--- src/rtl/dvp_cam_tx.sv ---
// DVP camera-port transmitter: serialises RGB565 pixels as high/low byte pairs
// with PIXCLK/VSYNC/HREF framing, emulating an OV2640-style sensor output.
module dvp_cam_tx #(
  parameter int unsigned H_ACT    = 640,
  parameter int unsigned H_BLANK  = 320,
  parameter int unsigned V_ACT    = 480,
  parameter int unsigned VS_LINES = 3,
  parameter int unsigned V_BACK   = 17,
  parameter int unsigned V_FRONT  = 10,
  parameter logic        VS_POL   = 1'b1
) (
  input  logic        I_clk,
  input  logic        I_rst_n,
  input  logic        I_en,
  input  logic [15:0] I_pix_data,
  input  logic        I_pix_valid,
  output logic        O_pix_ready,
  output logic        O_pclk,
  output logic        O_vsync,
  output logic        O_href,
  output logic [9:0]  O_pixdata,
  output logic        O_sof,
  output logic        O_underrun,
  output logic [15:0] O_underrun_cnt
);

  localparam int unsigned LINE_BYTES  = 2 * H_ACT + H_BLANK;
  localparam int unsigned FRAME_LINES = VS_LINES + V_BACK + V_ACT + V_FRONT;
  localparam int BW = $clog2(LINE_BYTES + 1);
  localparam int LW = $clog2(FRAME_LINES + 1);

  localparam logic [BW-1:0] BYTE_LAST = BW'(LINE_BYTES - 1);
  localparam logic [BW-1:0] ACT_BYTES = BW'(2 * H_ACT);
  localparam logic [LW-1:0] LINE_LAST = LW'(FRAME_LINES - 1);
  localparam logic [LW-1:0] VB_START  = LW'(VS_LINES);
  localparam logic [LW-1:0] ACT_START = LW'(VS_LINES + V_BACK);
  localparam logic [LW-1:0] VF_START  = LW'(VS_LINES + V_BACK + V_ACT);

  // state     | meaning
  // ST_IDLE   | stopped, PCLK low, waiting for I_en
  // ST_VSYNC  | VSYNC asserted lines at frame start
  // ST_VBACK  | blank lines before the first active line
  // ST_ACTIVE | lines carrying pixel bytes with HREF
  // ST_VFRONT | blank lines after the last active line
  localparam logic [2:0] ST_IDLE   = 3'd0;
  localparam logic [2:0] ST_VSYNC  = 3'd1;
  localparam logic [2:0] ST_VBACK  = 3'd2;
  localparam logic [2:0] ST_ACTIVE = 3'd3;
  localparam logic [2:0] ST_VFRONT = 3'd4;

  logic [2:0]    state_q, state_d;
  logic          phase_q, phase_d;
  logic [BW-1:0] byte_q, byte_d;
  logic [LW-1:0] line_q, line_d;
  logic          pclk_q, pclk_d;
  logic          vsync_q, vsync_d;
  logic          href_q, href_d;
  logic [7:0]    pixdata_q, pixdata_d;
  logic          sof_q, sof_d;
  logic          und_q, und_d;
  logic [15:0]   und_cnt_q, und_cnt_d;
  logic [15:0]   hold_q, hold_d;
  logic [7:0]    lat_q, lat_d;
  logic          ready_q, ready_d;

  logic          frame_end;
  logic          at_boundary;
  logic          go;
  logic [BW-1:0] byte_nxt;
  logic [LW-1:0] line_nxt;
  logic [2:0]    state_nxt;
  logic          href_nxt;

  // Position of the byte period that starts at the next phase-0 edge.
  always_comb begin
    frame_end   = (state_q != ST_IDLE) && (byte_q == BYTE_LAST) && (line_q == LINE_LAST);
    at_boundary = (state_q == ST_IDLE) || frame_end;
    go          = (state_q != ST_IDLE) || I_en;
    byte_nxt    = '0;
    line_nxt    = '0;
    if (!at_boundary) begin
      if (byte_q == BYTE_LAST) begin
        line_nxt = line_q + 1'b1;
      end else begin
        byte_nxt = byte_q + 1'b1;
        line_nxt = line_q;
      end
    end
    if (at_boundary && !I_en) begin
      state_nxt = ST_IDLE;
    end else if (line_nxt < VB_START) begin
      state_nxt = ST_VSYNC;
    end else if (line_nxt < ACT_START) begin
      state_nxt = ST_VBACK;
    end else if (line_nxt < VF_START) begin
      state_nxt = ST_ACTIVE;
    end else begin
      state_nxt = ST_VFRONT;
    end
    href_nxt = (state_nxt == ST_ACTIVE) && (byte_nxt < ACT_BYTES);
  end

  always_comb begin
    state_d   = state_q;
    phase_d   = phase_q;
    byte_d    = byte_q;
    line_d    = line_q;
    pclk_d    = pclk_q;
    vsync_d   = vsync_q;
    href_d    = href_q;
    pixdata_d = pixdata_q;
    sof_d     = 1'b0;
    und_d     = 1'b0;
    und_cnt_d = und_cnt_q;
    hold_d    = hold_q;
    lat_d     = lat_q;
    ready_d   = ready_q;

    if (I_pix_valid && ready_q) begin
      hold_d  = I_pix_data;
      ready_d = 1'b0;
    end

    if (phase_q) begin
      phase_d = 1'b0;
      pclk_d  = 1'b1;
    end else if (go) begin
      phase_d   = (state_nxt != ST_IDLE);
      pclk_d    = 1'b0;
      state_d   = state_nxt;
      byte_d    = byte_nxt;
      line_d    = line_nxt;
      sof_d     = at_boundary && I_en;
      vsync_d   = (state_nxt == ST_VSYNC) ? VS_POL : ~VS_POL;
      href_d    = href_nxt;
      pixdata_d = 8'h00;
      if (href_nxt) begin
        if (!byte_nxt[0]) begin
          // A full register can never also be loaded on this edge, so the consume is exclusive.
          if (!ready_q) begin
            pixdata_d = hold_q[15:8];
            lat_d     = hold_q[7:0];
            ready_d   = 1'b1;
          end else begin
            lat_d = 8'h00;
            und_d = 1'b1;
            if (und_cnt_q != 16'hFFFF) begin
              und_cnt_d = und_cnt_q + 16'd1;
            end
          end
        end else begin
          pixdata_d = lat_q;
        end
      end
    end
  end

  always_ff @(posedge I_clk or negedge I_rst_n) begin
    if (!I_rst_n) begin
      state_q   <= ST_IDLE;
      phase_q   <= 1'b0;
      byte_q    <= '0;
      line_q    <= '0;
      pclk_q    <= 1'b0;
      vsync_q   <= ~VS_POL;
      href_q    <= 1'b0;
      pixdata_q <= 8'h00;
      sof_q     <= 1'b0;
      und_q     <= 1'b0;
      und_cnt_q <= 16'h0000;
      hold_q    <= 16'h0000;
      lat_q     <= 8'h00;
      ready_q   <= 1'b1;
    end else begin
      state_q   <= state_d;
      phase_q   <= phase_d;
      byte_q    <= byte_d;
      line_q    <= line_d;
      pclk_q    <= pclk_d;
      vsync_q   <= vsync_d;
      href_q    <= href_d;
      pixdata_q <= pixdata_d;
      sof_q     <= sof_d;
      und_q     <= und_d;
      und_cnt_q <= und_cnt_d;
      hold_q    <= hold_d;
      lat_q     <= lat_d;
      ready_q   <= ready_d;
    end
  end

  assign O_pix_ready    = ready_q;
  assign O_pclk         = pclk_q;
  assign O_vsync        = vsync_q;
  assign O_href         = href_q;
  assign O_pixdata      = {pixdata_q, 2'b00};
  assign O_sof          = sof_q;
  assign O_underrun     = und_q;
  assign O_underrun_cnt = und_cnt_q;

endmodule
--- config.mk ---
export PLATFORM = asap7
export DESIGN_NAME = dvp_cam_tx
export DESIGN_NICKNAME = d
export VERILOG_FILES = /design/src/rtl/dvp_cam_tx.sv
export SDC_FILE = /design/constraint.sdc
export NUM_CORES = 1
export LEC_CHECK = 0
export BUFFER_PORTS_ARGS = -buffer_cell BUFx2_ASAP7_75t_R
export CORE_MARGIN = 2.5
export CORE_UTILIZATION = 50
export CORNER = TC
export CTS_BUF_LIST = BUFx8_ASAP7_75t_R BUFx16f_ASAP7_75t_R
export CTS_CLUSTER_SIZE = 16
export DETAILED_ROUTE_END_ITERATION = 16
export PLACE_DENSITY = 0.71
export SLEW_MARGIN = 30
export SYNTH_ARGS = -nofsm -noshare
export SYNTH_HDL_FRONTEND = slang
export SYNTH_SLANG_ARGS = --single-unit
--- constraint.sdc ---
# times in ps, capacitances in fF
create_clock -name I_clk -period 705 [get_ports I_clk]
set_clock_uncertainty 20 [all_clocks]
set_input_delay 211.5 -clock I_clk [delete_from_list [all_inputs] [get_ports I_clk]]
set_output_delay 211.5 -clock I_clk [all_outputs]
set_load 5 [all_outputs]
==> flow_metrics.py, run 1 <==
metrics = {
    "setup_path": {
        "worstPathArrival_ps": 582,
        "r2r_slack_ps": 138,
        "worstRegToRegCells": 8,
        "worstPathRequired_ps": 721,
        "cp-end-kind": "flop",
        "critPathMaxFanout": 16,
        "r2r_end": "O_underrun_cnt[14]$_DFFE_PN0P_",
        "crit_path_start_kind": "flop",
        "critPathKind": "flop to flop",
        "reg2reg_from": "byte_q[0]$_DFFE_PN0P_",
    },
    "drt": {
        "first_pass_iters": 4,
        "drtIter0Drc": 162,
        "via_per_inst": 6.89,
        "drtAntennaViolNets": 0,
        "vias": 4196,
        "drc": 0,
        "wl_per_cell_um": 1.96,
        "wl_um": 1190,
    },
    "clock_tree": {
        "clock-sinks": 78,
        "cts_setup_buffers": 0,
        "hold_buffers": 0,
        "clockBufferDepth": 2,
        "h-tree-depth": 3,
        "cts_root_buf": "BUFx8",
        "cts_tree": "built",
        "path_clk_slew_ps": 17,
        "ctsResizeCount": 0,
        "cts_inserted_buffers": 9,
        "insertion_delay_ps": 54,
    },
    "yosys": {
        "yosysSeqAreaShare": 0.482,
        "avgSynthCellArea_um2": 0.151,
        "synth_flop_cell": "DFFASRHQNx1",
        "yosys_register_bits": 78,
        "syn_area_um2": 61.4,
        "yosysWarnings": 1,
        "ys_types": 35,
        "yosys.area.top_type": "DFFASRHQNx1",
        "synth_cells": 407,
        "synth_top_area_frac": 0.482,
        "synthArstFlopShare": 1.00,
        "synth_area_leaders": "DFFASRHQNx1, AO21x1, OA21x2",
    },
    "timing": {
        "worst_slack_ps": 138,
        "finalCritPeriodShare": 0.804,
        "slew_violations": 0,
        "rsz0062_at_grt": "no",
        "finalHoldViolations": 0,
        "setup_viol": 0,
        "tns_ps": 0,
        "tightest_slew_ps": 163,
        "max_slew_margin": 0.489,
        "period_needed_ps": 567,
        "max_freq_ghz": 1.77,
    },
    "global_routing": {
        "grt_usage": 0.0553,
        "grt_pass1_vias": 3810,
        "grt_first_pass_wirelength_um": 1920,
        "grt-ovfl-total": 0,
        "grt_max_degree": 47,
    },
    "floorplanning": {
        "die_x_um": 16.1,
        "start_util": 0.516,
        "die_h_um": 16.1,
        "rows": 40,
        "die_area_um2": 259,
        "coreArea_um2": 119,
        "io_pins": 52,
    },
    "placed_design": {
        "gp_congestion": 0.576,
        "dp_worst_setup_slack_ps": 148,
        "hpwl_um": 881,
        "placed_cells": 591,
        "io_buffers": 49,
    },
    "layout": {
        "diodes": 0,
        "layout.nets": 544,
        "syn_to_final_growth_pct": 16.1,
        "fin_cells": 609,
        "final_cell_mix": "DFFASRHQNx1, TIEHIx1, BUFx2, INVx1, AO21x1",
        "final_layout_size_suffix_gt1_frac": 0.248,
    },
    "power": {
        "total_power_uw": 280,
        "ir_drop_mv": 1.87,
        "powerDensity_nw_per_um2": 3930,
        "p_leak_nw": 50.9,
    },
    "min_path": {
        "hold_start": "pixdata_q[2]$_DFFE_PN0P_",
        "hold_end": "pixdata_q[2]$_DFFE_PN0P_",
        "min_path_cells": 1,
        "hp-class": "flop to flop",
    },
    "run_status": {
        "status": "completed",
    },
    "run": {
        "drv_cap": 0,
    },
}
==> cell type report <==
class                           count  area [um^2]
Clock inverter                      7        0.510
Fill cell                         619         47.7
Multi-Input combinational cell    258         27.8
Inverter                           45         1.97
Tap cell                           80         2.33
Tie cell                           80         3.50
Timing Repair Buffer               52         4.01
Clock buffer                        9         1.57
Sequential cell                    78         29.6
==> state kept, by name, indices dropped and copies added (netlist names) <==
| register | flops |
|---|---|
| O_underrun | 1 |
| line_q | 9 |
| O_href | 1 |
| state_q | 3 |
| phase_q | 1 |
| hold_q | 16 |
| O_sof | 1 |
| pixdata_q | 8 |
| lat_q | 8 |
| O_pix_ready | 1 |
| O_pclk | 1 |
| O_vsync | 1 |
| O_underrun_cnt | 16 |
| byte_q | 11 |
==> where the power goes <==
part / switching, mW / total, mW / leakage [nW] / internal, mW
clock network: 0.0480 / 0.0952 / 2.69 / 0.0472
registers: 0.0134 / 0.129 / 12.6 / 0.115
logic: 0.0327 / 0.0557 / 35.6 / 0.0230
total: 0.0942 / 0.280 / 50.9 / 0.185
==> metrics by stage <==
stage	utilization	cell area, um^2	hold WS, ps
5_1_grt	0.599	71.2	38.8
3_3_place_gp	0.578	68.8	37.1
3_5_place_dp	0.578	68.8	37.6
4_1_cts	0.596	70.9	37.2
2_1_floorplan	-	64.8	35.1
6_report	0.599	71.2	37.1
==> critical path, stage by stage (launching register included) <==
cell and delay (ps):
DFFASRHQNx1 87, OR5x1 77, OR5x1 81, OR5x1 62, AND3x2 27, AND5x1 30, OR4x2 72, OR5x1 56
XNOR2x2 31
==> synth_stat cells, drive strengths merged, types with 9 or more instances <==
cell type	n
AND2	14
AND3	10
AO21	32
AOI21	17
BUF	24
DFFASRHQN	78
INV	45
NOR2	26
OA21	24
OAI21	10
OAI22	9
OR3	28
OR4	22
OR5	11
XNOR2	18
==> metal layers <==
| metal | share of wire | GRT usage | wire, um | vias up |
|---|---|---|---|---|
| M7 | 0 | 0 | 0 | - |
| M6 | 0 | 0 | 0 | 0 |
| M5 | 0.033 | 0.0176 | 39 | 0 |
| M4 | 0.10 | 0.0245 | 123 | 42 |
| M3 | 0.50 | 0.111 | 597 | 229 |
| M2 | 0.36 | 0.117 | 430 | 2358 |
| M1 | - | - | - | 1567 |
==> worst max-delay path by stage <==
stage | startpoint | end | slack [ps]
global route | byte_q[0]$_DFFE_PN0P_ | O_pix_ready$_DFF_PN1_ | 130
detailed placement | byte_q[0]$_DFFE_PN0P_ | O_underrun_cnt[14]$_DFFE_PN0P_ | 148
finish | byte_q[0]$_DFFE_PN0P_ | O_underrun_cnt[14]$_DFFE_PN0P_ | 138
floorplan | byte_q[0]$_DFFE_PN0P_ | O_underrun_cnt[1]$_DFFE_PN0P_ | 189
CTS | byte_q[0]$_DFFE_PN0P_ | O_underrun_cnt[14]$_DFFE_PN0P_ | 144
global placement | byte_q[0]$_DFFE_PN0P_ | O_underrun_cnt[11]$_DFFE_PN0P_ | 157
==> cell families after synthesis <==
family                    after synthesis  synth area share
AOI/OAI and AO/OA                     103             0.187
xor gates and xnor gates               18            0.0485
buffers and inverters                  69            0.0644
other                                   2           0.00143
and+or+nand+nor                       137             0.217
DFF                                    78             0.482
Note: power is estimated with default switching activity, not from simulation.
==> run 2, diff against run 1 <==
PLACE_DENSITY = 0.74   (was 0.71)
clock period = 500 ps   (was 705 ps; I/O delays follow)
==> run 2 against run 1 <==
  * Sequential power grew 41%
  * Final cell count grew 2.6%
  * Global-route usage grew 0.15 points
  * Non-clock buffer count grew 16
  * Highest routed layer unchanged
  * Hold slack lost 0.29 ps
==> flow_metrics.py, run 2 (synthesis gave the netlist of run 1 again) <==
metrics = {
    "setup_path": {
        "reg2reg_from": "byte_q[4]$_DFFE_PN0P_",
        "r2r_slack_ps": 8,
        "crit_path_start_kind": "flop",
        "critPathKind": "flop to flop",
        "cp-end-kind": "flop",
        "crit_end": "O_underrun_cnt[14]$_DFFE_PN0P_",
        "worstPathRequired_ps": 516,
        "worstRegToRegCells": 8,
        "critPathMaxFanout": 16,
        "r2r_end": "O_underrun_cnt[14]$_DFFE_PN0P_",
        "crit_start": "byte_q[4]$_DFFE_PN0P_",
        "worstPathArrival_ps": 508,
    },
    "drt": {
        "drtAntennaViolNets": 0,
        "wl_per_cell_um": 1.94,
        "drtIter0Drc": 124,
        "first_pass_iters": 4,
        "via_per_inst": 6.83,
        "wl_um": 1220,
        "drc": 0,
        "vias": 4271,
    },
    "placed_design": {
        "gp_congestion": 0.606,
        "io_buffers": 49,
        "placed_cells": 609,
        "hpwl_um": 935,
    },
    "global_routing": {
        "grt_max_degree": 34,
        "grt_pass1_vias": 3953,
        "grt_first_pass_wirelength_um": 1960,
        "grt_usage": 0.0569,
        "grt-ovfl-total": 0,
    },
    "layout": {
        "diodes": 0,
        "layout.nets": 560,
        "final_layout_size_suffix_gt1_frac": 0.273,
        "fin_cells": 625,
        "syn_to_final_growth_pct": 18.4,
        "final_cell_mix": "DFFASRHQNx1, TIEHIx1, BUFx2, INVx1, AO21x1",
    },
    "power": {
        "ir_drop_mv": 4.16,
        "p_sw_frac": 0.339,
        "p_leak_nw": 54.1,
        "internal_power_uw": 261,
        "switchingPower_uw": 134,
        "p_comb_frac": 0.198,
        "p_clk_frac": 0.343,
        "total_power_uw": 396,
        "powerDensity_nw_per_um2": 5450,
        "power_frac_seq": 0.459,
    },
    "floorplanning": {
        "coreArea_um2": 119,
        "rows": 40,
        "io_pins": 52,
        "die_x_um": 16.1,
        "start_util": 0.516,
        "die_area_um2": 259,
        "die_h_um": 16.1,
    },
    "run": {
        "drv_cap": 0,
    },
    "timing": {
        "finalCritPeriodShare": 0.984,
        "slew_violations": 0,
        "tightest_slew_ps": 182,
        "rsz0062_at_grt": "no",
        "finalHoldViolations": 0,
        "setup_viol": 0,
        "tns_ps": 0,
        "period_needed_ps": 492,
        "max_freq_ghz": 2.03,
        "max_slew_margin": 0.431,
    },
    "clock_tree": {
        "insertion_delay_ps": 56,
        "cts_setup_buffers": 0,
        "cts_tree": "built",
        "h-tree-depth": 3,
        "cts_inserted_buffers": 9,
        "hold_buffers": 0,
        "cts_root_buf": "BUFx8",
        "path_clk_slew_ps": 16,
        "clock-sinks": 78,
        "clockBufferDepth": 2,
    },
    "run_status": {
        "status": "completed",
    },
    "min_path": {
        "hp-class": "flop to flop",
    },
}
-- run 2: how the worst min path moves through the flow --
stage,from,to,slack (ps),cells past startpoint
after floorplan,pixdata_q[0]$_DFFE_PN0P_,pixdata_q[0]$_DFFE_PN0P_,35,1
after global placement,pixdata_q[7]$_DFFE_PN0P_,pixdata_q[7]$_DFFE_PN0P_,37,1
after detailed placement,pixdata_q[0]$_DFFE_PN0P_,pixdata_q[0]$_DFFE_PN0P_,37,1
after CTS,pixdata_q[0]$_DFFE_PN0P_,pixdata_q[0]$_DFFE_PN0P_,37,1
after global routing,lat_q[6]$_DFFE_PN0P_,lat_q[6]$_DFFE_PN0P_,38,1
final,pixdata_q[0]$_DFFE_PN0P_,pixdata_q[0]$_DFFE_PN0P_,37,1
-- run 2: layout make-up --
type                       count  area (um^2)
inverter                      45         1.97
sequential                    78         29.6
clock buffer                   9         1.57
multi-input combinational    258         27.9
timing repair buffer          68         5.23
tie                           80         3.50
fill                         625         46.3
tap                           80         2.33
clock inverter                 7        0.510
-- run 2: power by group through the flow --
stage	Sequential (mW)	Combinational, mW	Clock, mW
6_report	0.182	0.0784	0.136
3_3_place_gp	0.185	0.0784	0
3_5_place_dp	0.185	0.0792	0
2_1_floorplan	0.182	0.0589	0
5_1_grt	0.183	0.0829	0.144
4_1_cts	0.182	0.0793	0.137
-- run 2: per-stage QoR --
step                      hold WS (ps)  area, um^2   util  setup slack, ps
after global routing              37.9        72.6  0.611            0.743
after global placement            37.1        70.5  0.593             20.1
final                             36.8        72.6  0.611             7.89
after CTS                         36.9        72.6  0.610             11.3
after detailed placement          37.3        70.5  0.593             14.1
after floorplan                   35.1        65.0      -            -5.52
-- run 2: layer usage --
metal / global-route usage / vias to the layer above / wire length [um]
M5: 0.0224 / 0 / 43
M7: 0 / - / 0
M4: 0.0193 / 36 / 131
M6: 0 / 0 / 0
M3: 0.108 / 256 / 581
M1: - / 1600 / -
M2: 0.128 / 2379 / 459
-- run 2: worst max-delay path, stage by stage (launching register included) --
cell	delay (ps)
DFFASRHQNx1	66
OR5x1	55
OR5x1	62
OR5x1	59
AND3x2	26
AND5x2	25
OR4x2	72
OR5x1	55
XNOR2x2	30
-- run 2: timing repair --
item | in CTS | in global routing
setup endpoints to repair | 0 | 9
hold endpoints to repair | 0 | 0
gates resized for setup | 0 | 1
